The PDK used here is ASAP7 with modified .lib files: the timing, capacitance and power values were changed, while the .lef, .gds and wire RC files are unchanged. All results below are for the modified .lib, and differ from what the original PDK gives.

--- src/rtl/sarlock_key_loader_pkg.sv ---
// Shared types and constants for the SARLock key loader: FSM state encoding,
// default key width, fail-counter width and the running-parity helper.
package sarlock_pkg;

  localparam int KEY_W_DEF  = 8;
  localparam int FAIL_CNT_W = 4;

  typedef enum logic [2:0] {
    ST_IDLE  = 3'd0,
    ST_SHIFT = 3'd1,
    ST_CHECK = 3'd2,
    ST_DONE  = 3'd3,
    ST_ERROR = 3'd4,
    ST_FAULT = 3'd5
  } loader_state_t;

  // Fold one more received bit into an even-parity accumulator.
  function automatic logic parity_step(input logic acc, input logic b);
    return acc ^ b;
  endfunction

endpackage

--- src/rtl/sarlock_key_loader_if.sv ---
// Key-provisioning bus: serial bit input side plus the parallel key/status side.
// The loader uses the slave modport; the key source/consumer uses master.
interface sarlock_key_loader_if
  import sarlock_pkg::*;
#(
  parameter int KEY_W = KEY_W_DEF
) ();
  logic                  start_i;
  logic                  bit_valid_i;
  logic                  bit_i;
  logic                  bit_ready_o;
  logic [KEY_W-1:0]      key_o;
  logic                  key_valid_o;
  logic                  busy_o;
  logic                  err_o;
  logic                  fault_o;
  logic [FAIL_CNT_W-1:0] fail_cnt_o;

  modport master (
    output start_i, bit_valid_i, bit_i,
    input  bit_ready_o, key_o, key_valid_o, busy_o, err_o, fault_o, fail_cnt_o
  );

  modport slave (
    input  start_i, bit_valid_i, bit_i,
    output bit_ready_o, key_o, key_valid_o, busy_o, err_o, fault_o, fail_cnt_o
  );
endinterface

--- src/rtl/sarlock_key_shreg.sv ---
// Serial key capture: shift register for the KEY_W key bits, accepted-bit counter
// and running even parity over key bits plus the trailing parity bit.
module sarlock_key_shreg
  import sarlock_pkg::*;
#(
  parameter int KEY_W = KEY_W_DEF
) (
  input  logic             clk,
  input  logic             rst_n,
  input  logic             clr_i,
  input  logic             shift_i,
  input  logic             bit_i,
  output logic             frame_done_o,
  output logic             parity_ok_o,
  output logic [KEY_W-1:0] key_bits_o
);
  localparam int              CNT_W = $clog2(KEY_W + 1);
  localparam logic [CNT_W-1:0] LAST = CNT_W'(KEY_W);

  logic [KEY_W-1:0] shreg_q;
  logic [CNT_W-1:0] cnt_q;
  logic             par_q;

  always_ff @(posedge clk or negedge rst_n) begin
    if (!rst_n) begin
      shreg_q <= '0;
      cnt_q   <= '0;
      par_q   <= 1'b0;
    end else if (clr_i) begin
      shreg_q <= '0;
      cnt_q   <= '0;
      par_q   <= 1'b0;
    end else if (shift_i) begin
      par_q <= parity_step(par_q, bit_i);
      // The parity bit only feeds the accumulator, so the key stays intact.
      if (cnt_q != LAST) begin
        shreg_q <= {shreg_q[KEY_W-2:0], bit_i};
        cnt_q   <= cnt_q + CNT_W'(1);
      end
    end
  end

  assign frame_done_o = shift_i && (cnt_q == LAST);
  assign parity_ok_o  = ~par_q;
  assign key_bits_o   = shreg_q;

endmodule

--- src/rtl/sarlock_key_loader.sv ---
// SARLock key loader: serial key intake, parity check, fail counting and sticky
// lockout. Define SARLOCK_KEY_MASK_EN to descramble the key with MASK on release.
module sarlock_key_loader
  import sarlock_pkg::*;
#(
  parameter int               KEY_W    = KEY_W_DEF,
  parameter int               MAX_FAIL = 3,
  parameter logic [KEY_W-1:0] MASK     = 8'hA5
) (
  input  logic                 clk,
  input  logic                 rst_n,
  sarlock_key_loader_if.slave  key_bus
);
`ifdef SARLOCK_KEY_MASK_EN
  localparam logic [KEY_W-1:0] KEY_MASK = MASK;
`else
  // Feature off: mask folds to zero so the received key passes straight through.
  localparam logic [KEY_W-1:0] KEY_MASK = MASK & {KEY_W{1'b0}};
`endif
  localparam logic [FAIL_CNT_W-1:0] MAX_FAIL_C = FAIL_CNT_W'(MAX_FAIL);

  loader_state_t         state_q;
  logic [KEY_W-1:0]      key_q;
  logic                  key_valid_q;
  logic                  bit_ready_q;
  logic                  busy_q;
  logic                  err_q;
  logic                  fault_q;
  logic [FAIL_CNT_W-1:0] fail_cnt_q;
  logic [FAIL_CNT_W-1:0] fail_cnt_d;

  logic             restart;
  logic             shift_en;
  logic             frame_done;
  logic             parity_ok;
  logic [KEY_W-1:0] key_bits;

  assign restart  = key_bus.start_i && (state_q == ST_IDLE || state_q == ST_SHIFT ||
                                        state_q == ST_DONE || state_q == ST_ERROR);
  assign shift_en = (state_q == ST_SHIFT) && key_bus.bit_valid_i && !key_bus.start_i;

  assign fail_cnt_d = (fail_cnt_q == MAX_FAIL_C) ? fail_cnt_q : fail_cnt_q + FAIL_CNT_W'(1);

  sarlock_key_shreg #(.KEY_W(KEY_W)) u_shreg (
    .clk          (clk),
    .rst_n        (rst_n),
    .clr_i        (restart),
    .shift_i      (shift_en),
    .bit_i        (key_bus.bit_i),
    .frame_done_o (frame_done),
    .parity_ok_o  (parity_ok),
    .key_bits_o   (key_bits)
  );

  always_ff @(posedge clk or negedge rst_n) begin
    if (!rst_n) begin
      state_q     <= ST_IDLE;
      key_q       <= '0;
      key_valid_q <= 1'b0;
      bit_ready_q <= 1'b0;
      busy_q      <= 1'b0;
      err_q       <= 1'b0;
      fault_q     <= 1'b0;
      fail_cnt_q  <= '0;
    end else begin
      unique case (state_q)
        ST_IDLE, ST_DONE, ST_ERROR, ST_SHIFT: begin
          if (key_bus.start_i) begin
            state_q     <= ST_SHIFT;
            key_q       <= '0;
            key_valid_q <= 1'b0;
            err_q       <= 1'b0;
            bit_ready_q <= 1'b1;
            busy_q      <= 1'b1;
          end else if (state_q == ST_SHIFT && frame_done) begin
            state_q     <= ST_CHECK;
            bit_ready_q <= 1'b0;
          end
        end
        ST_CHECK: begin
          busy_q <= 1'b0;
          if (parity_ok) begin
            state_q     <= ST_DONE;
            key_q       <= key_bits ^ KEY_MASK;
            key_valid_q <= 1'b1;
            fail_cnt_q  <= '0;
          end else begin
            err_q      <= 1'b1;
            fail_cnt_q <= fail_cnt_d;
            if (fail_cnt_d == MAX_FAIL_C) begin
              state_q <= ST_FAULT;
              fault_q <= 1'b1;
            end else begin
              state_q <= ST_ERROR;
            end
          end
        end
        ST_FAULT: state_q <= ST_FAULT;
        default:  state_q <= ST_FAULT;
      endcase
    end
  end

  assign key_bus.key_o       = key_q;
  assign key_bus.key_valid_o = key_valid_q;
  assign key_bus.bit_ready_o = bit_ready_q;
  assign key_bus.busy_o      = busy_q;
  assign key_bus.err_o       = err_q;
  assign key_bus.fault_o     = fault_q;
  assign key_bus.fail_cnt_o  = fail_cnt_q;

endmodule

--- src/flat_wrapper.sv ---
// flat-port wrapper written by rule: the top's interface ports become plain ports
module sarlock_key_loader_flat import sarlock_pkg::*;
#(
  parameter int               KEY_W    = KEY_W_DEF,
  parameter int               MAX_FAIL = 3,
  parameter logic [KEY_W-1:0] MASK     = 8'hA5
)
  (clk, rst_n, key_bus_start_i, key_bus_bit_valid_i, key_bus_bit_i, key_bus_bit_ready_o, key_bus_key_o, key_bus_key_valid_o, key_bus_busy_o, key_bus_err_o, key_bus_fault_o, key_bus_fail_cnt_o);
  sarlock_key_loader_if #(.KEY_W(KEY_W)) key_bus_i ();
  input  logic clk;
  input  logic rst_n;
  input wire logic [$bits(key_bus_i.start_i)-1:0] key_bus_start_i;
  input wire logic [$bits(key_bus_i.bit_valid_i)-1:0] key_bus_bit_valid_i;
  input wire logic [$bits(key_bus_i.bit_i)-1:0] key_bus_bit_i;
  output wire logic [$bits(key_bus_i.bit_ready_o)-1:0] key_bus_bit_ready_o;
  output wire logic [$bits(key_bus_i.key_o)-1:0] key_bus_key_o;
  output wire logic [$bits(key_bus_i.key_valid_o)-1:0] key_bus_key_valid_o;
  output wire logic [$bits(key_bus_i.busy_o)-1:0] key_bus_busy_o;
  output wire logic [$bits(key_bus_i.err_o)-1:0] key_bus_err_o;
  output wire logic [$bits(key_bus_i.fault_o)-1:0] key_bus_fault_o;
  output wire logic [$bits(key_bus_i.fail_cnt_o)-1:0] key_bus_fail_cnt_o;
  assign key_bus_i.start_i = key_bus_start_i;
  assign key_bus_i.bit_valid_i = key_bus_bit_valid_i;
  assign key_bus_i.bit_i = key_bus_bit_i;
  assign key_bus_bit_ready_o = key_bus_i.bit_ready_o;
  assign key_bus_key_o = key_bus_i.key_o;
  assign key_bus_key_valid_o = key_bus_i.key_valid_o;
  assign key_bus_busy_o = key_bus_i.busy_o;
  assign key_bus_err_o = key_bus_i.err_o;
  assign key_bus_fault_o = key_bus_i.fault_o;
  assign key_bus_fail_cnt_o = key_bus_i.fail_cnt_o;
  sarlock_key_loader #(.KEY_W(KEY_W), .MAX_FAIL(MAX_FAIL), .MASK(MASK)) u_core (.clk(clk), .rst_n(rst_n), .key_bus(key_bus_i));
endmodule
--- config.mk ---
export PLATFORM = asap7
export DESIGN_NAME = sarlock_key_loader_flat
export DESIGN_NICKNAME = d
export VERILOG_FILES = /design/src/rtl/sarlock_key_loader_pkg.sv /design/src/rtl/sarlock_key_loader_if.sv /design/src/rtl/sarlock_key_shreg.sv /design/src/rtl/sarlock_key_loader.sv /design/src/flat_wrapper.sv
export SDC_FILE = /design/constraint.sdc
export NUM_CORES = 1
export LEC_CHECK = 0
export BUFFER_PORTS_ARGS = -buffer_cell BUFx2_ASAP7_75t_R
export CAP_MARGIN = 5
export CORE_UTILIZATION = 64
export CORNER = TC
export CTS_BUF_LIST = BUFx2_ASAP7_75t_R BUFx4_ASAP7_75t_R BUFx8_ASAP7_75t_R
export CTS_CLUSTER_DIAMETER = 25
export DETAILED_ROUTE_END_ITERATION = 12
export GPL_TIMING_DRIVEN = 0
export MAX_ROUTING_LAYER = M5
export PLACE_DENSITY_LB_ADDON = 0.3
export SLEW_MARGIN = 20
export SYNTH_ARGS = -nofsm -noshare
export SYNTH_HDL_FRONTEND = slang
export SYNTH_SLANG_ARGS = --single-unit
export TC_NLDM_LIB_FILES = /design/modified/asap7sc7p5t_AO_RVT_TT_nldm_211120.lib /design/modified/asap7sc7p5t_INVBUF_RVT_TT_nldm_220122.lib /design/modified/asap7sc7p5t_OA_RVT_TT_nldm_211120.lib /design/modified/asap7sc7p5t_SIMPLE_RVT_TT_nldm_211120.lib /design/modified/asap7sc7p5t_SEQ_RVT_TT_nldm_220123.lib
--- constraint.sdc ---
# times in ps, capacitances in fF
create_clock -name clk -period 510 [get_ports clk]
set_input_delay 0 -clock clk [delete_from_list [all_inputs] [get_ports clk]]
set_output_delay 0 -clock clk [all_outputs]
set_load 2 [all_outputs]
--- asap7_excerpts/config.mk ---
# From asap7/config.mk (excerpt)
# A value set with ?= is a default, which the design's own settings replace.
export DONT_USE_CELLS          = *x1p*_ASAP7* *xp*_ASAP7*
export DONT_USE_CELLS          += SDF* ICG*
export IO_PLACER_H             ?= M4
export IO_PLACER_V             ?= M5
export MIN_ROUTING_LAYER       ?= M2
export MIN_CLK_ROUTING_LAYER   ?= M4
export MAX_ROUTING_LAYER       ?= M7
--- asap7_excerpts/tech.lef ---
# From asap7/lef/asap7_tech_1x_201209.lef (excerpt)
LAYER M2
  TYPE ROUTING ;
  DIRECTION HORIZONTAL ;
  WIDTH 0.018 ;
  PITCH 0.045 0.036 ;
END M2
LAYER M3
  TYPE ROUTING ;
  DIRECTION VERTICAL ;
  PITCH 0.036 ;
  WIDTH 0.018 ;
END M3
LAYER M4
  TYPE ROUTING ;
  DIRECTION HORIZONTAL ;
  PITCH 0.048 ;
  WIDTH 0.024 ;
END M4
LAYER M5
  TYPE ROUTING ;
  DIRECTION VERTICAL ;
  PITCH 0.048 ;
  WIDTH 0.024 ;
END M5
LAYER M6
  TYPE ROUTING ;
  DIRECTION HORIZONTAL ;
  PITCH 0.064 ;
  WIDTH 0.032 ;
END M6
LAYER M7
  TYPE ROUTING ;
  DIRECTION VERTICAL ;
  PITCH 0.064 ;
  WIDTH 0.032 ;
  TYPE ROUTING ;
  DIRECTION VERTICAL ;
END M7
# From asap7/lef/asap7sc7p5t_28_R_1x_220121a.lef (excerpt)
SITE asap7sc7p5t
  CLASS CORE ;
  SIZE 0.054 BY 0.270 ;
END asap7sc7p5t
--- asap7_excerpts/setRC.tcl ---
# From asap7/setRC.tcl (excerpt)
# Resistance in kohm and capacitance in fF, per um of wire. Final timing uses extracted values instead.
set_layer_rc -layer M2 -resistance 4.62311E-02 -capacitance 1.84542E-01
set_layer_rc -layer M3 -resistance 3.63251E-02 -capacitance 1.53955E-01
set_layer_rc -layer M4 -resistance 2.03083E-02 -capacitance 1.89434E-01
set_layer_rc -layer M5 -resistance 1.93005E-02 -capacitance 1.71593E-01
set_layer_rc -layer M6 -resistance 1.18619E-02 -capacitance 1.76146E-01
set_layer_rc -layer M7 -resistance 1.25311E-02 -capacitance 1.47030E-01
set_wire_rc -signal -resistance 3.23151E-02 -capacitance 1.73323E-01
set_wire_rc -clock -resistance 5.13971E-02 -capacitance 1.44549E-01
--- asap7_excerpts/modified/cells.lib ---
/* modified .lib: these are not the original PDK's values */
/* Excerpt of the modified library that the flow read. It holds, for a selection of cell families,
   the type with the most total area after synthesis of the first run. Some cells of the worst setup
   path after synthesis of the first run are included. Some of that path's arcs have their delay
   table, with only the index points near the path's slews and loads. Of an arc's conditions, only
   those that set its delay on the path are kept. Further tables are examples, with their first few
   index points only. Units and nominal conditions, the same in each file, are given once. Other
   cells, attributes and tables are omitted. */
/* /design/modified/asap7sc7p5t_AO_RVT_TT_nldm_211120.lib (modified) */
library (asap7sc7p5t_AO_RVT_TT_nldm_211120) {
  delay_model : table_lookup;
  capacitive_load_unit (1,ff);
  leakage_power_unit : "1pW";
  time_unit : "1ps";
  voltage_unit : "1V";
  nom_voltage : 0.7;
  lu_table_template (delay_template_7x7_x1) {
    variable_1 : input_net_transition;
    variable_2 : total_output_net_capacitance;
  }
  power_lut_template (power_template_7x7_x1) {
    variable_1 : input_transition_time;
    variable_2 : total_output_net_capacitance;
  }
  cell (AO21x1_ASAP7_75t_R) {
    area : 0.08748;
    leakage_power () {
      value : 140.746;
    }
    pin (Y) {
      direction : output;
      function : "(A1 * A2) + (B)";
      max_capacitance : 46.08;
      timing () {
        related_pin : "A2";
        timing_sense : positive_unate;
        timing_type : combinational;
        cell_rise (delay_template_7x7_x1) {
          index_1 ("20, 40");
          index_2 ("0.72, 1.44");
          values ( \
            "17.6152, 20.3397", \
            "20.9443, 23.7407" \
          );
        }
      }
      internal_power () {
        related_pin : "B";
        when : "(!A1 * !A2)";
        rise_power (power_template_7x7_x1) {
          index_1 ("5, 10, 20");
          index_2 ("0.72, 1.44");
          values ( \
            "0.106126, 0.110382", \
            "0.101758, 0.105774", \
            "0.0974778, 0.100863" \
          );
        }
      }
    }
    pin (A1) {
      direction : input;
      capacitance : 0.539344;
    }
    pin (A2) {
      direction : input;
      capacitance : 0.552919;
    }
    pin (B) {
      direction : input;
      capacitance : 0.553615;
    }
  }
}
/* /design/modified/asap7sc7p5t_INVBUF_RVT_TT_nldm_220122.lib (modified) */
library (asap7sc7p5t_INVBUF_RVT_TT_nldm_211120) {
  lu_table_template (delay_template_7x7_x1) {
    variable_1 : input_net_transition;
    variable_2 : total_output_net_capacitance;
  }
  power_lut_template (power_template_7x7_x1) {
    variable_1 : input_transition_time;
    variable_2 : total_output_net_capacitance;
  }
  cell (BUFx6f_ASAP7_75t_R) {
    area : 0.1458;
    leakage_power () {
      value : 458.385;
    }
    pin (Y) {
      direction : output;
      function : "A";
      max_capacitance : 184.32;
      timing () {
        related_pin : "A";
        timing_sense : positive_unate;
        timing_type : combinational;
        cell_rise (delay_template_7x7_x1) {
          index_1 ("10, 20");
          index_2 ("2.88, 5.76");
          values ( \
            "14.2853, 16.3877", \
            "17.1612, 19.255" \
          );
        }
      }
    }
    pin (A) {
      direction : input;
      capacitance : 1.28707;
    }
  }
  cell (INVx1_ASAP7_75t_R) {
    area : 0.04374;
    leakage_power () {
      value : 81.8541;
    }
    pin (Y) {
      direction : output;
      function : "!A";
      max_capacitance : 46.08;
      timing () {
        related_pin : "A";
        timing_sense : negative_unate;
        timing_type : combinational;
        cell_rise (delay_template_7x7_x1) {
          index_1 ("40, 80, 160");
          index_2 ("1.44, 2.88");
          values ( \
            "19.4567, 26.5419", \
            "26.4359, 36.4163", \
            "36.0064, 49.8773" \
          );
        }
      }
      internal_power () {
        related_pin : "A";
        rise_power (power_template_7x7_x1) {
          index_1 ("5, 10, 20");
          index_2 ("0.72, 1.44, 2.88");
          values ( \
            "0.0923978, 0.0948153, 0.0964486", \
            "0.0883401, 0.0906209, 0.0913193", \
            "0.0869174, 0.0883591, 0.0912251" \
          );
        }
      }
    }
    pin (A) {
      direction : input;
      capacitance : 0.539337;
    }
  }
}
/* /design/modified/asap7sc7p5t_OA_RVT_TT_nldm_211120.lib (modified) */
library (asap7sc7p5t_OA_RVT_TT_nldm_211120) {
  lu_table_template (delay_template_7x7_x1) {
    variable_1 : input_net_transition;
    variable_2 : total_output_net_capacitance;
  }
  cell (OA211x2_ASAP7_75t_R) {
    area : 0.11664;
    pin (Y) {
      direction : output;
      function : "(A1 * B * C) + (A2 * B * C)";
      max_capacitance : 92.16;
      timing () {
        related_pin : "B";
        timing_sense : positive_unate;
        timing_type : combinational;
        when : "(A1 * !A2 * C)";
        cell_rise (delay_template_7x7_x1) {
          index_1 ("5, 10");
          index_2 ("1.44, 2.88");
          values ( \
            "22.8495, 26.3739", \
            "23.9357, 27.4564" \
          );
        }
      }
    }
    pin (A1) {
      direction : input;
      capacitance : 0.400235;
    }
    pin (A2) {
      direction : input;
      capacitance : 0.423865;
    }
    pin (B) {
      direction : input;
      capacitance : 0.322926;
    }
    pin (C) {
      direction : input;
      capacitance : 0.331652;
    }
  }
  cell (OAI22x1_ASAP7_75t_R) {
    area : 0.1458;
    leakage_power () {
      value : 248.081;
    }
    pin (Y) {
      direction : output;
      function : "(!A1 * !A2) + (!B1 * !B2)";
      max_capacitance : 46.08;
    }
    pin (A1) {
      direction : input;
      capacitance : 0.877621;
    }
    pin (A2) {
      direction : input;
      capacitance : 0.990724;
    }
    pin (B1) {
      direction : input;
      capacitance : 0.802573;
    }
    pin (B2) {
      direction : input;
      capacitance : 0.919868;
    }
  }
}
/* /design/modified/asap7sc7p5t_SIMPLE_RVT_TT_nldm_211120.lib (modified) */
library (asap7sc7p5t_SIMPLE_RVT_TT_nldm_211120) {
  lu_table_template (delay_template_7x7_x1) {
    variable_1 : input_net_transition;
    variable_2 : total_output_net_capacitance;
  }
  cell (AND3x1_ASAP7_75t_R) {
    area : 0.08748;
    leakage_power () {
      value : 89.6764;
    }
    pin (Y) {
      direction : output;
      function : "(A * B * C)";
      max_capacitance : 46.08;
    }
    pin (A) {
      direction : input;
      capacitance : 0.631038;
    }
    pin (B) {
      direction : input;
      capacitance : 0.591726;
    }
    pin (C) {
      direction : input;
      capacitance : 0.59095;
    }
  }
  cell (AND5x1_ASAP7_75t_R) {
    area : 0.11664;
    pin (Y) {
      direction : output;
      function : "(A * B * C * D * E)";
      max_capacitance : 368.64;
      timing () {
        related_pin : "A";
        timing_sense : positive_unate;
        timing_type : combinational;
        cell_rise (delay_template_7x7_x1) {
          index_1 ("10, 20, 40, 80");
          index_2 ("5.76, 11.52");
          values ( \
            "39.3217, 55.7845", \
            "40.9371, 57.4232", \
            "44.6743, 61.1715", \
            "50.393, 66.9761" \
          );
        }
      }
    }
    pin (A) {
      direction : input;
      capacitance : 0.551536;
    }
    pin (B) {
      direction : input;
      capacitance : 0.500398;
    }
    pin (C) {
      direction : input;
      capacitance : 0.499405;
    }
    pin (D) {
      direction : input;
      capacitance : 0.500945;
    }
    pin (E) {
      direction : input;
      capacitance : 0.540376;
    }
  }
  cell (NAND2x1_ASAP7_75t_R) {
    area : 0.08748;
    leakage_power () {
      value : 90.3231;
    }
    pin (Y) {
      direction : output;
      function : "(!A) + (!B)";
      max_capacitance : 46.08;
      timing () {
        related_pin : "A";
        timing_sense : negative_unate;
        timing_type : combinational;
        cell_rise (delay_template_7x7_x1) {
          index_1 ("5, 10, 20");
          index_2 ("0.72, 1.44");
          values ( \
            "7.05643, 9.07208", \
            "8.2229, 10.3047", \
            "10.7105, 12.7531" \
          );
        }
      }
    }
    pin (A) {
      direction : input;
      capacitance : 0.940674;
    }
    pin (B) {
      direction : input;
      capacitance : 0.940814;
    }
  }
  cell (NOR2x1_ASAP7_75t_R) {
    area : 0.08748;
    leakage_power () {
      value : 132.121;
    }
    pin (Y) {
      direction : output;
      function : "(!A * !B)";
      max_capacitance : 46.08;
      timing () {
        related_pin : "A";
        timing_sense : negative_unate;
        timing_type : combinational;
        cell_rise (delay_template_7x7_x1) {
          index_1 ("5, 10");
          index_2 ("0.72, 1.44");
          values ( \
            "7.50189, 9.76969", \
            "8.71725, 11.003" \
          );
        }
      }
    }
    pin (A) {
      direction : input;
      capacitance : 0.781061;
    }
    pin (B) {
      direction : input;
      capacitance : 0.7934;
    }
  }
  cell (OR4x1_ASAP7_75t_R) {
    area : 0.10206;
    leakage_power () {
      value : 157.224;
    }
    pin (Y) {
      direction : output;
      function : "(A) + (B) + (C) + (D)";
      max_capacitance : 46.08;
      timing () {
        related_pin : "A";
        timing_sense : positive_unate;
        timing_type : combinational;
        cell_rise (delay_template_7x7_x1) {
          index_1 ("5, 10");
          index_2 ("0.72, 1.44, 2.88");
          values ( \
            "15.6559, 19.2122, 25.9668", \
            "17.622, 21.1614, 27.9224" \
          );
        }
      }
    }
    pin (A) {
      direction : input;
      capacitance : 0.536558;
    }
    pin (B) {
      direction : input;
      capacitance : 0.496669;
    }
    pin (C) {
      direction : input;
      capacitance : 0.492999;
    }
    pin (D) {
      direction : input;
      capacitance : 0.510509;
    }
  }
  cell (TIEHIx1_ASAP7_75t_R) {
    area : 0.04374;
    leakage_power () {
      value : 0.911906;
    }
    pin (H) {
      direction : output;
      function : "1";
    }
  }
  cell (XNOR2x2_ASAP7_75t_R) {
    area : 0.16038;
    leakage_power () {
      value : 269.652;
    }
    pin (Y) {
      direction : output;
      function : "(A * B) + (!A * !B)";
      max_capacitance : 92.16;
      timing () {
        related_pin : "A";
        timing_sense : positive_unate;
        timing_type : combinational;
        when : "B";
        cell_rise (delay_template_7x7_x1) {
          index_1 ("5, 10");
          index_2 ("1.44, 2.88");
          values ( \
            "15.194, 17.7582", \
            "15.9951, 18.559" \
          );
        }
      }
    }
    pin (A) {
      direction : input;
      capacitance : 0.87539;
    }
    pin (B) {
      direction : input;
      capacitance : 0.846313;
    }
  }
}
/* /design/modified/asap7sc7p5t_SEQ_RVT_TT_nldm_220123.lib (modified) */
library (asap7sc7p5t_SEQ_RVT_TT_nldm_220123) {
  lu_table_template (delay_template_7x7) {
    variable_1 : input_net_transition;
    variable_2 : total_output_net_capacitance;
  }
  power_lut_template (passive_power_template_7x1) {
    variable_1 : input_transition_time;
  }
  cell (DFFASRHQNx1_ASAP7_75t_R) {
    area : 0.37908;
    leakage_power () {
      value : 343.38;
    }
    pin (QN) {
      direction : output;
      function : "IQN";
      max_capacitance : 46.08;
      timing () {
        related_pin : "CLK";
        timing_sense : non_unate;
        timing_type : rising_edge;
        cell_fall (delay_template_7x7) {
          index_1 ("5, 10");
          index_2 ("2.88, 5.76");
          values ( \
            "68.5604, 82.2582", \
            "70.3243, 84.022" \
          );
        }
      }
    }
    pin (CLK) {
      direction : input;
      capacitance : 0.370319;
      internal_power () {
        when : "(!D * !RESETN * !SETN * !QN)";
        rise_power (passive_power_template_7x1) {
          index_1 ("5, 10");
          values ( \
            "0.240313, 0.237697" \
          );
        }
      }
    }
    pin (D) {
      direction : input;
      capacitance : 0.449343;
    }
    pin (RESETN) {
      direction : input;
      capacitance : 0.591832;
    }
    pin (SETN) {
      direction : input;
      capacitance : 0.86356;
    }
    ff (IQN,IQNN) {
      clear : "!SETN";
      clocked_on : "CLK";
      next_state : "!D";
      preset : "!RESETN";
    }
  }
}
(results with the modified .lib)
Use of the excerpt's cells after synthesis of the first run:

Cells by type
* DFFASRHQNx1: number 33, area 12.510 µm²
* INVx1: number 32, area 1.400 µm²
* AO21x1: number 15, area 1.312 µm²
* OAI22x1: number 8, area 1.166 µm²
* OA211x2: number 8, area 0.933 µm²
* BUFx6f: number 6, area 0.875 µm²
* AND3x1: number 7, area 0.612 µm²
* NAND2x1: number 7, area 0.612 µm²
* OR4x1: number 5, area 0.510 µm²
* AND5x1: number 2, area 0.233 µm²
* XNOR2x2: number 1, area 0.160 µm²
* NOR2x1: number 1, area 0.087 µm²
* TIEHIx1: number 1, area 0.044 µm²
* types not in the excerpt (17): number 41, area 4.272 µm²
* all cells: number 167, area 24.728 µm²

Worst setup path after synthesis of the first run, arc by arc:

No wires, ideal clock.

* path type: reg-to-reg
* clock arrival at the launching flip-flop: 0.0 ps

Arc by arc
* DFFASRHQNx1: pins CLK->QN, edges rise->fall, input slew 0.0 ps, load capacitance 5.09 fF, arc delay 77.3 ps
* INVx1: pins A->Y, edges fall->rise, input slew 53.2 ps, load capacitance 2.17 fF, arc delay 25.8 ps
* AND5x1: pins A->Y, edges rise->rise, input slew 30.2 ps, load capacitance 2.33 fF, arc delay 33.0 ps
* BUFx3: pins A->Y, edges rise->rise, input slew 21.3 ps, load capacitance 6.89 fF, arc delay 25.1 ps
* AO21x1: pins A2->Y, edges rise->rise, input slew 21.2 ps, load capacitance 0.32 fF, arc delay 16.3 ps
* OA211x2: pins B->Y, edges rise->rise, input slew 6.6 ps, load capacitance 1.29 fF, arc delay 22.8 ps
* BUFx6f: pins A->Y, edges rise->rise, input slew 11.7 ps, load capacitance 0.45 fF, arc delay 13.0 ps

* data arrival time: 213.4 ps
* required time: 491.5 ps
* path slack: 278.2 ps

(results with the modified .lib)
==> results, run 1 <==
- The flow ran to the end, and the final reports show no timing, DRC or antenna violations.
- In the post-synthesis netlist, the cell with the most instances is DFFASRHQNx1.
- STA puts the critical path data required time at around 540 ps.
- For this run the aggregate overflow at the end of global routing stands at 0.
- The worst slew margin relative to its limit is between 60% and 70%.
- The detailed-router iteration count before antenna repair is 2.
- After routing, the total negative slack on setup checks comes to 0 ps.
- The register area share after synthesis is about half.
- The number of max-slew violations in the final report came to 0.
- The min-delay analysis places its worst path in the category input pin to flip-flop.
- The total of hold buffers inserted after clock tree synthesis is 7.
- STA classifies the critical path endpoint as a flip-flop.
- In the routed design, unresolved DRC markers number 0.
- In this run the post-CTS setup repair buffer count came out at 0.
- The proportion of power drawn by combinational gates is between 40% and 50%.
- The initial core utilization is between 60% and 70%.
- The number of I/O port buffers is 21.
- The cell area after synthesis is approximately 25 um2.
- The routed design could run at a clock period as short as approximately 250 ps.
- For this run, the number of Yosys warnings is 1.
- For this block, the routed nets add up to around 400 um of wire.
- The placed instance area is between 20 and 30 um2.
- Clock latency on the worst-skew pair, taken at its later pin, is roughly 43 ps.
- The H-tree was split into 2 levels.
- The number of endpoints failing setup at the final stage is 0.
- Ranked by total cell area, the synthesized netlist is headed by DFFASRHQNx1 (51%), INVx1 (5.7%), AO21x1 (5.3%), OAI22x1 (4.7%), OA211x2 (3.8%).
- The worst voltage drop across the vdd grid is between 3000 and 4000 uV.
- The placed instance count is approximately 260.
- The total routing resource utilization after global routing is 10.3%.
- The worst-case hold slack is around 2.4 ps.
- The sequential group share of total power is a little under two fifths.
- The average cell area after synthesis is about 0.15 um2.
- The clock passes through at most 2 buffers.
- The number of synthesized register bits is 33.
- Net switching is ~40% of the power.
- The die footprint is 67.5 um2.
- Setup repair after global routing left no endpoint under its margin.
- For the worst setup path, the data arrival time is between 200 and 300 ps.
- The maximum clock skew at final layout is 3.46 ps.
- In this run the power spent charging and discharging nets is 0.108 mW.
- The largest fanout on the critical path is 10.
- TritonCTS built the clock tree.
- The floorplan has 22 rows.
- In this run the remaining antenna-violating nets after routing total 0.
- In this run the count of I/O pins placed on the die edge is 22.
- The final hold violation count came to 0.
- The floorplan step set the die height to slightly above 8 um.
- After detailed routing, the average wire length per cell comes to between 1 and 1.5 um.
- The area growth from synthesis to layout is 21.6%.
- The global placement routability congestion is approximately 0.54.
- The die is 8.22 um wide.
- The number of standard cells in the layout, taps in and fillers out is roughly 280.
- The analysis attributes to cell leakage a power of 26.6 nW.
- The maximum clock rate is about 4000 MHz.
- The via count of the routed design is around 1,700.
- With fillers left out, the area of the finished cells amounts to roughly 30 um2.
- After detailed routing, the number of vias per cell comes to around 6.1.
- The via count of the first global-routing pass is about 1,600.
- The number of different library cells used by synthesis comes to 30.
- The portion of synthesized cell area occupied by the leading cell type is between 50% and 60%.
- Max-cap violations in this run came to 0.
- Clock-pin slew was measured on the worst setup and hold paths at between 20 and 25 ps.
- The post-cts resize count is 0.
- For this run, the post-layout net count is 239.
- The worst setup path is of the flip-flop to flip-flop kind.
- The share of flip-flops with an asynchronous set or reset is 100%.
- The number of CTS-inserted buffers is 5.
- The slew at the pin with the worst max-slew slack is just over 100 ps.
- Detailed placement finished with a half-perimeter wire length of 297 um.
- STA classifies the critical path startpoint as a flip-flop.
- 0 antenna diodes ended up in the layout.
- The first routing iteration left 41 violations.
- The power per cell area is approximately 8900 mW/mm2.
- Summing internal, switching and leakage power gives ~0.27 mW.
- The commonest cells after synthesis are DFFASRHQNx1 (33), INVx1 (32), AO21x1 (15), OA211x2 (8), OAI22x1 (8).
- The largest net degree at the start of global routing is 34.
- The total number of clock tree sinks is 33.
- The area of the core region is 36.6 um2.
- The layout cell share with drive strength beyond 1 is a little under a third.
- The worst path uses about half of the clock period.
- The internal power of the cells is 0.160 mW.
- The largest total area in the synthesized netlist belongs to DFFASRHQNx1.
- The cell count after synthesis came out at 167.
- The first global-routing pass estimated slightly below 700 um of wire.
- The primary flip-flop cell chosen by synthesis mapping is DFFASRHQNx1.
- The share of total power dissipated in the clock network is 12.3%.
- The clock root buffer is BUFx2.
==> metrics by stage <==
step | setup slack (ps) | util (%)
6_report | 259 | 82.3
5_1_grt | 253 | 82.3
4_1_cts | 262 | 82.3
3_5_place_dp | 267 | 79.1
3_3_place_gp | 269 | 79.1
2_1_floorplan | 278 | -
==> flip-flops by register name, indices dropped and copies added, names as in the netlist <==
signal                      flops
u_core.key_bus.fail_cnt_o       4
u_core.key_bus.key_valid_o      1
u_core.key_bus.err_o            1
u_core.key_bus.busy_o           1
u_core.key_bus.key_o            8
u_core.key_bus.fault_o          1
u_core.u_shreg.par_q            1
u_core.u_shreg.key_bits_o       8
u_core.u_shreg.cnt_q            4
u_core.state_q                  3
u_core.key_bus.bit_ready_o      1
==> critical path, cell delays in order, from the launching register on <==
cell and delay, ps:
DFFASRHQNx1 87, INVx1 31, AND5x1 35, BUFx3 26, AO21x1 17, OA211x2 23, BUFx6f 13
==> power groups by stage <==
stage | Combinational [mW] | Clock (mW) | Sequential [mW]
finish | 0.132 | 0.0329 | 0.103
global route | 0.139 | 0.0363 | 0.104
CTS | 0.132 | 0.0335 | 0.103
detailed placement | 0.131 | 0 | 0.104
global placement | 0.129 | 0 | 0.103
floorplan | 0.112 | 0 | 0.101
==> worst paths after layout <==
check | end | start | cells after the start | slack, ps
max in group asynchronous | u_core.u_shreg.cnt_q[0] | rst_n | 4 | 476
min | u_core.state_q[1] | key_bus_start_i | 5 | 2
min reg2reg | u_core.key_bus.key_o[5] | u_core.u_shreg.key_bits_o[5] | 1 | 52
max | u_core.u_shreg.key_bits_o[5] | u_core.state_q[0] | 6 | 259
max reg2reg | u_core.u_shreg.key_bits_o[5] | u_core.state_q[0] | 6 | 259
min in group asynchronous | u_core.key_bus.key_o[7] | rst_n | 4 | 6
==> cell usage in the layout, fill, tap and decap left out, types with 5 or more instances in the layout <==
master,count
DFFASRHQNx1,33
OR4x1,5
TIEHIx1,33
BUFx3,6
OAI22x1,8
OA211x2,8
OAI21x1,5
AO21x1,15
NAND2x1,7
INVx1,32
AND3x1,7
BUFx2,37
BUFx6f,6
==> logic make-up after synthesis <==
group / synth area share (%)
other: 0.177
AOI/OAI and AO/OA: 22.8
xor gates and xnor gates: 1.30
buffers and inverters: 13.0
and+or+nand+nor: 12.1
DFF: 50.6
==> area by class of cell <==
class / count / area, um2
multi-input cells: 83 / 8.97
well taps: 44 / 1.28
flip-flops and latches: 33 / 12.5
clock inverters: 1 / 0.0583
fillers: 173 / 6.49
clock buffers: 7 / 0.569
inverters: 34 / 1.52
repair buffers: 28 / 2.04
tie cells: 33 / 1.44
plain buffers: 16 / 1.69
==> metal layers <==
layer,GRT usage [%],up-vias,wire length [um]
M1,-,654,-
M2,17.9,915,140
M3,15.2,111,200
M4,3.07,22,45
M5,2.58,0,13
M6,-,0,0
M7,-,-,0
No activity file was read; power rests on OpenSTA's default activity.
==> run 2, diff against run 1 <==
--- a/config.mk
+++ b/config.mk
@@ -7,7 +7,7 @@
 export LEC_CHECK = 0
 export BUFFER_PORTS_ARGS = -buffer_cell BUFx2_ASAP7_75t_R
 export CAP_MARGIN = 5
-export CORE_UTILIZATION = 64
+export CORE_UTILIZATION = 54
 export CORNER = TC
 export CTS_BUF_LIST = BUFx2_ASAP7_75t_R BUFx4_ASAP7_75t_R BUFx8_ASAP7_75t_R
 export CTS_CLUSTER_DIAMETER = 25
==> constraint.sdc (replaced) <==
# times in ps, capacitances in fF
create_clock -name clk -period 210 [get_ports clk]
set_input_delay 0 -clock clk [delete_from_list [all_inputs] [get_ports clk]]
set_output_delay 0 -clock clk [all_outputs]
set_load 2 [all_outputs]
(results with the modified .lib)
==> results, run 2 (synthesis gave the netlist of run 1 again) <==
- For this block, the initial DRC count from the detailed router was 18.
- The number of endpoints failing setup at the final stage is 12.
- The reg-to-reg setup timing slack is -12 ps.
- The slew at the pin with the worst max-slew slack is 103 ps.
- The via count of the first global-routing pass is 1,570.
- The type of the worst setup path is flip-flop to flip-flop.
- The final hold violation count is 0.
- Leaving out fill and tap cells, the most frequent cells in the layout are BUFx2 (36), DFFASRHQNx1 (33), TIEHIx1 (33).
- The total number of clock tree sinks is 33.
- STA classifies the critical path startpoint as a flip-flop.
- Headroom to the max-slew limit came out at 67.7%.
- The post-layout utilization of the core is between 70% and 80%.
- The die width is ~8.8 um.
- The worst voltage drop across the vdd grid is 3920 uV.
- Setup slack on the critical path of the routed design comes to -11.8 ps.
- STA classifies the critical path endpoint as a flip-flop.
- The start point of the worst hold path is key_bus_start_i.
- The most critical setup path has its startpoint at u_core.u_shreg.cnt_q[1].
- At the worst endpoint, the required time is approximately 240 ps.
- The capture point of the critical path is u_core.u_shreg.cnt_q[3].
- The number of max-slew violations in the final report came to 0.
- The final reports fail on setup timing.
- Clock latency on the worst-skew pair, taken at its later pin, is between 40 and 50 ps.
- In this run the deepest clock path goes through 2 buffers.
- The worst register-to-register path ends at u_core.u_shreg.cnt_q[3].
- In this run the remaining antenna-violating nets after routing total 0.
- After detailed routing, the number of vias per cell comes to 5.82.
- The largest fanout on the critical path is 2.
- Dividing the detail-routed wire length by the instance count gives about 1.4 um.
- Routability-driven placement finished with a final weighted congestion of about 0.53.
- The clock period minus worst slack is ~220 ps.
- The floorplan has 24 rows.
- The worst reg2reg path depth is 5.
- The number of H-tree levels is 2.
- The total wirelength of the detailed-routed design is 411 um.
- Max-cap violations in this run came to 0.
- The number of placed I/O pins is 22.
- In the routed design, unresolved DRC markers number 0.
- The initial core utilization is between 50 and 60%.
- The largest single stage delay on the critical path is 69 ps.
- The detailed-router iteration count before antenna repair is 2.
- The overall die height is 8.77 um.
- The share of the clock period used by the worst path after layout is 106%.
- The wire length of the first global-routing pass is 700 um.
- For this run the aggregate overflow at the end of global routing stands at 0.
- The clock-pin slew on the worst setup and hold paths is between 20 and 25 ps.
- For this design, the slowest cell found on the critical path is DFFASRHQNx1.
- The worst slack at placement is -22.9 ps.
- The total routing resource utilization after global routing is 9.10%.
- The tree is rooted in a BUFx2.
- Setup repair after global routing could not meet its margin everywhere.
- The count of nets after finishing is 251.
- The layout cell share with drive strength beyond 1 is 35.6%.
- The classification of the worst-slack hold path is input pin to flip-flop.
- The most common cell after layout, fill and taps aside is BUFx2.
- Traced cell by cell, the critical path runs through BUFx3, OR3x1, OR4x1, XOR2x2, AND2x2.
- Entering global routing, the biggest net connects 34 pins.
- The arrival time at the worst endpoint is ~250 ps.
- The die footprint is a little under 80 um2.
- Static timing analysis puts the maximum clock frequency at 4510 MHz.
- In this run the critical register-to-register path is launched from u_core.u_shreg.cnt_q[1].
- The leakage power total is around 29 nW.
- The number of I/O port buffers is 21.
- The TritonCTS clock tree is done.
- The via count of the routed design is between 1,500 and 2,000.
- The power per cell area is slightly above 20,000 mW/mm2.
- On the final layout, the worst clock skew is 3.45 ps.
- The area growth from synthesis to final layout is 25.7%.
- The antenna cell count is 0.
- The wire-length estimate of the detail-placed layout is between 200 and 300 um.
- The core region is between 40 and 50 um2.
- The number of clock buffers added by TritonCTS is 5.
- The flow ran to the end, but the final reports show violations.
## run 2: changes by cell type in the layout (fill, tap and decap cells not counted)
cell     previous run  this run
BUFx2              37        36
BUFx3               6        22
BUFx4               2         0
BUFx6f              6         3
INVx1              32        30
INVx2               3         7
NAND2x1             7         6
NAND2x2             1         2
## run 2: worst min-delay path by stage
stage,depth (start not counted),endpoint,slack (ps)
after floorplan,0,u_core.key_bus.bit_ready_o,-22
after CTS,5,u_core.state_q[1],0.3
after global routing,5,u_core.state_q[1],2
final,5,u_core.state_q[1],3
after detailed placement,1,u_core.key_bus.key_valid_o,18
after global placement,1,u_core.state_q[2],17
## run 2: per-layer routing
layer	track usage (%)	vias to the layer above	wire length (um)
M6	-	0	0
M3	13.1	93	199
M1	-	678	-
M4	2.52	16	42
M2	16.6	931	157
M5	2.08	0	11
M7	-	-	0
## run 2: timing repair
action | in CTS | in global routing
endpoints found under the setup margin | 24 | 16
setup buffers | 10 | 7
pin swaps | 7 | 13
endpoints found under the hold margin | 41 | 1
cloned | 0 | 1
hold buffers | 7 | 1
resized for setup | 2 | 3
## run 2: power breakdown
group          switching (mW)  internal [mW]  total (mW)
Sequential             0.0401          0.201       0.242
Clock                  0.0534         0.0189      0.0723
Combinational           0.170          0.155       0.325
## run 2: cell type report
class                      instances  area (um2)
buffer                             9       0.875
clock buffer                       5       0.365
clock inverter                     3       0.160
multi-input combinational         83        9.03
timing repair buffer              47        3.75
fill                             245        12.3
inverter                          34        1.56
tie                               33        1.44
tap                               48        1.40
sequential                        33        12.5
## run 2: worst max-delay path: cells and delay by family, from the launching register on
family	cells	cell delay, ps
flops	1	69
simple gates	3	88
buf+inv	1	23
xor+xnor	1	25
## run 2: through the flow
stage | TNS [ps] | hold slack [ps] | total power [mW] | cell area (um2) | instances
floorplan | -98.1 | -21.6 | 0.521 | 26.3 | 199
global placement | -278 | 17.4 | 0.569 | 29.2 | 268
detailed placement | -296 | 17.6 | 0.572 | 29.2 | 268
CTS | -90.0 | 0.325 | 0.665 | 31.2 | 293
global route | -111 | 1.64 | 0.669 | 31.1 | 295
finish | -55.9 | 3.12 | 0.639 | 31.1 | 295
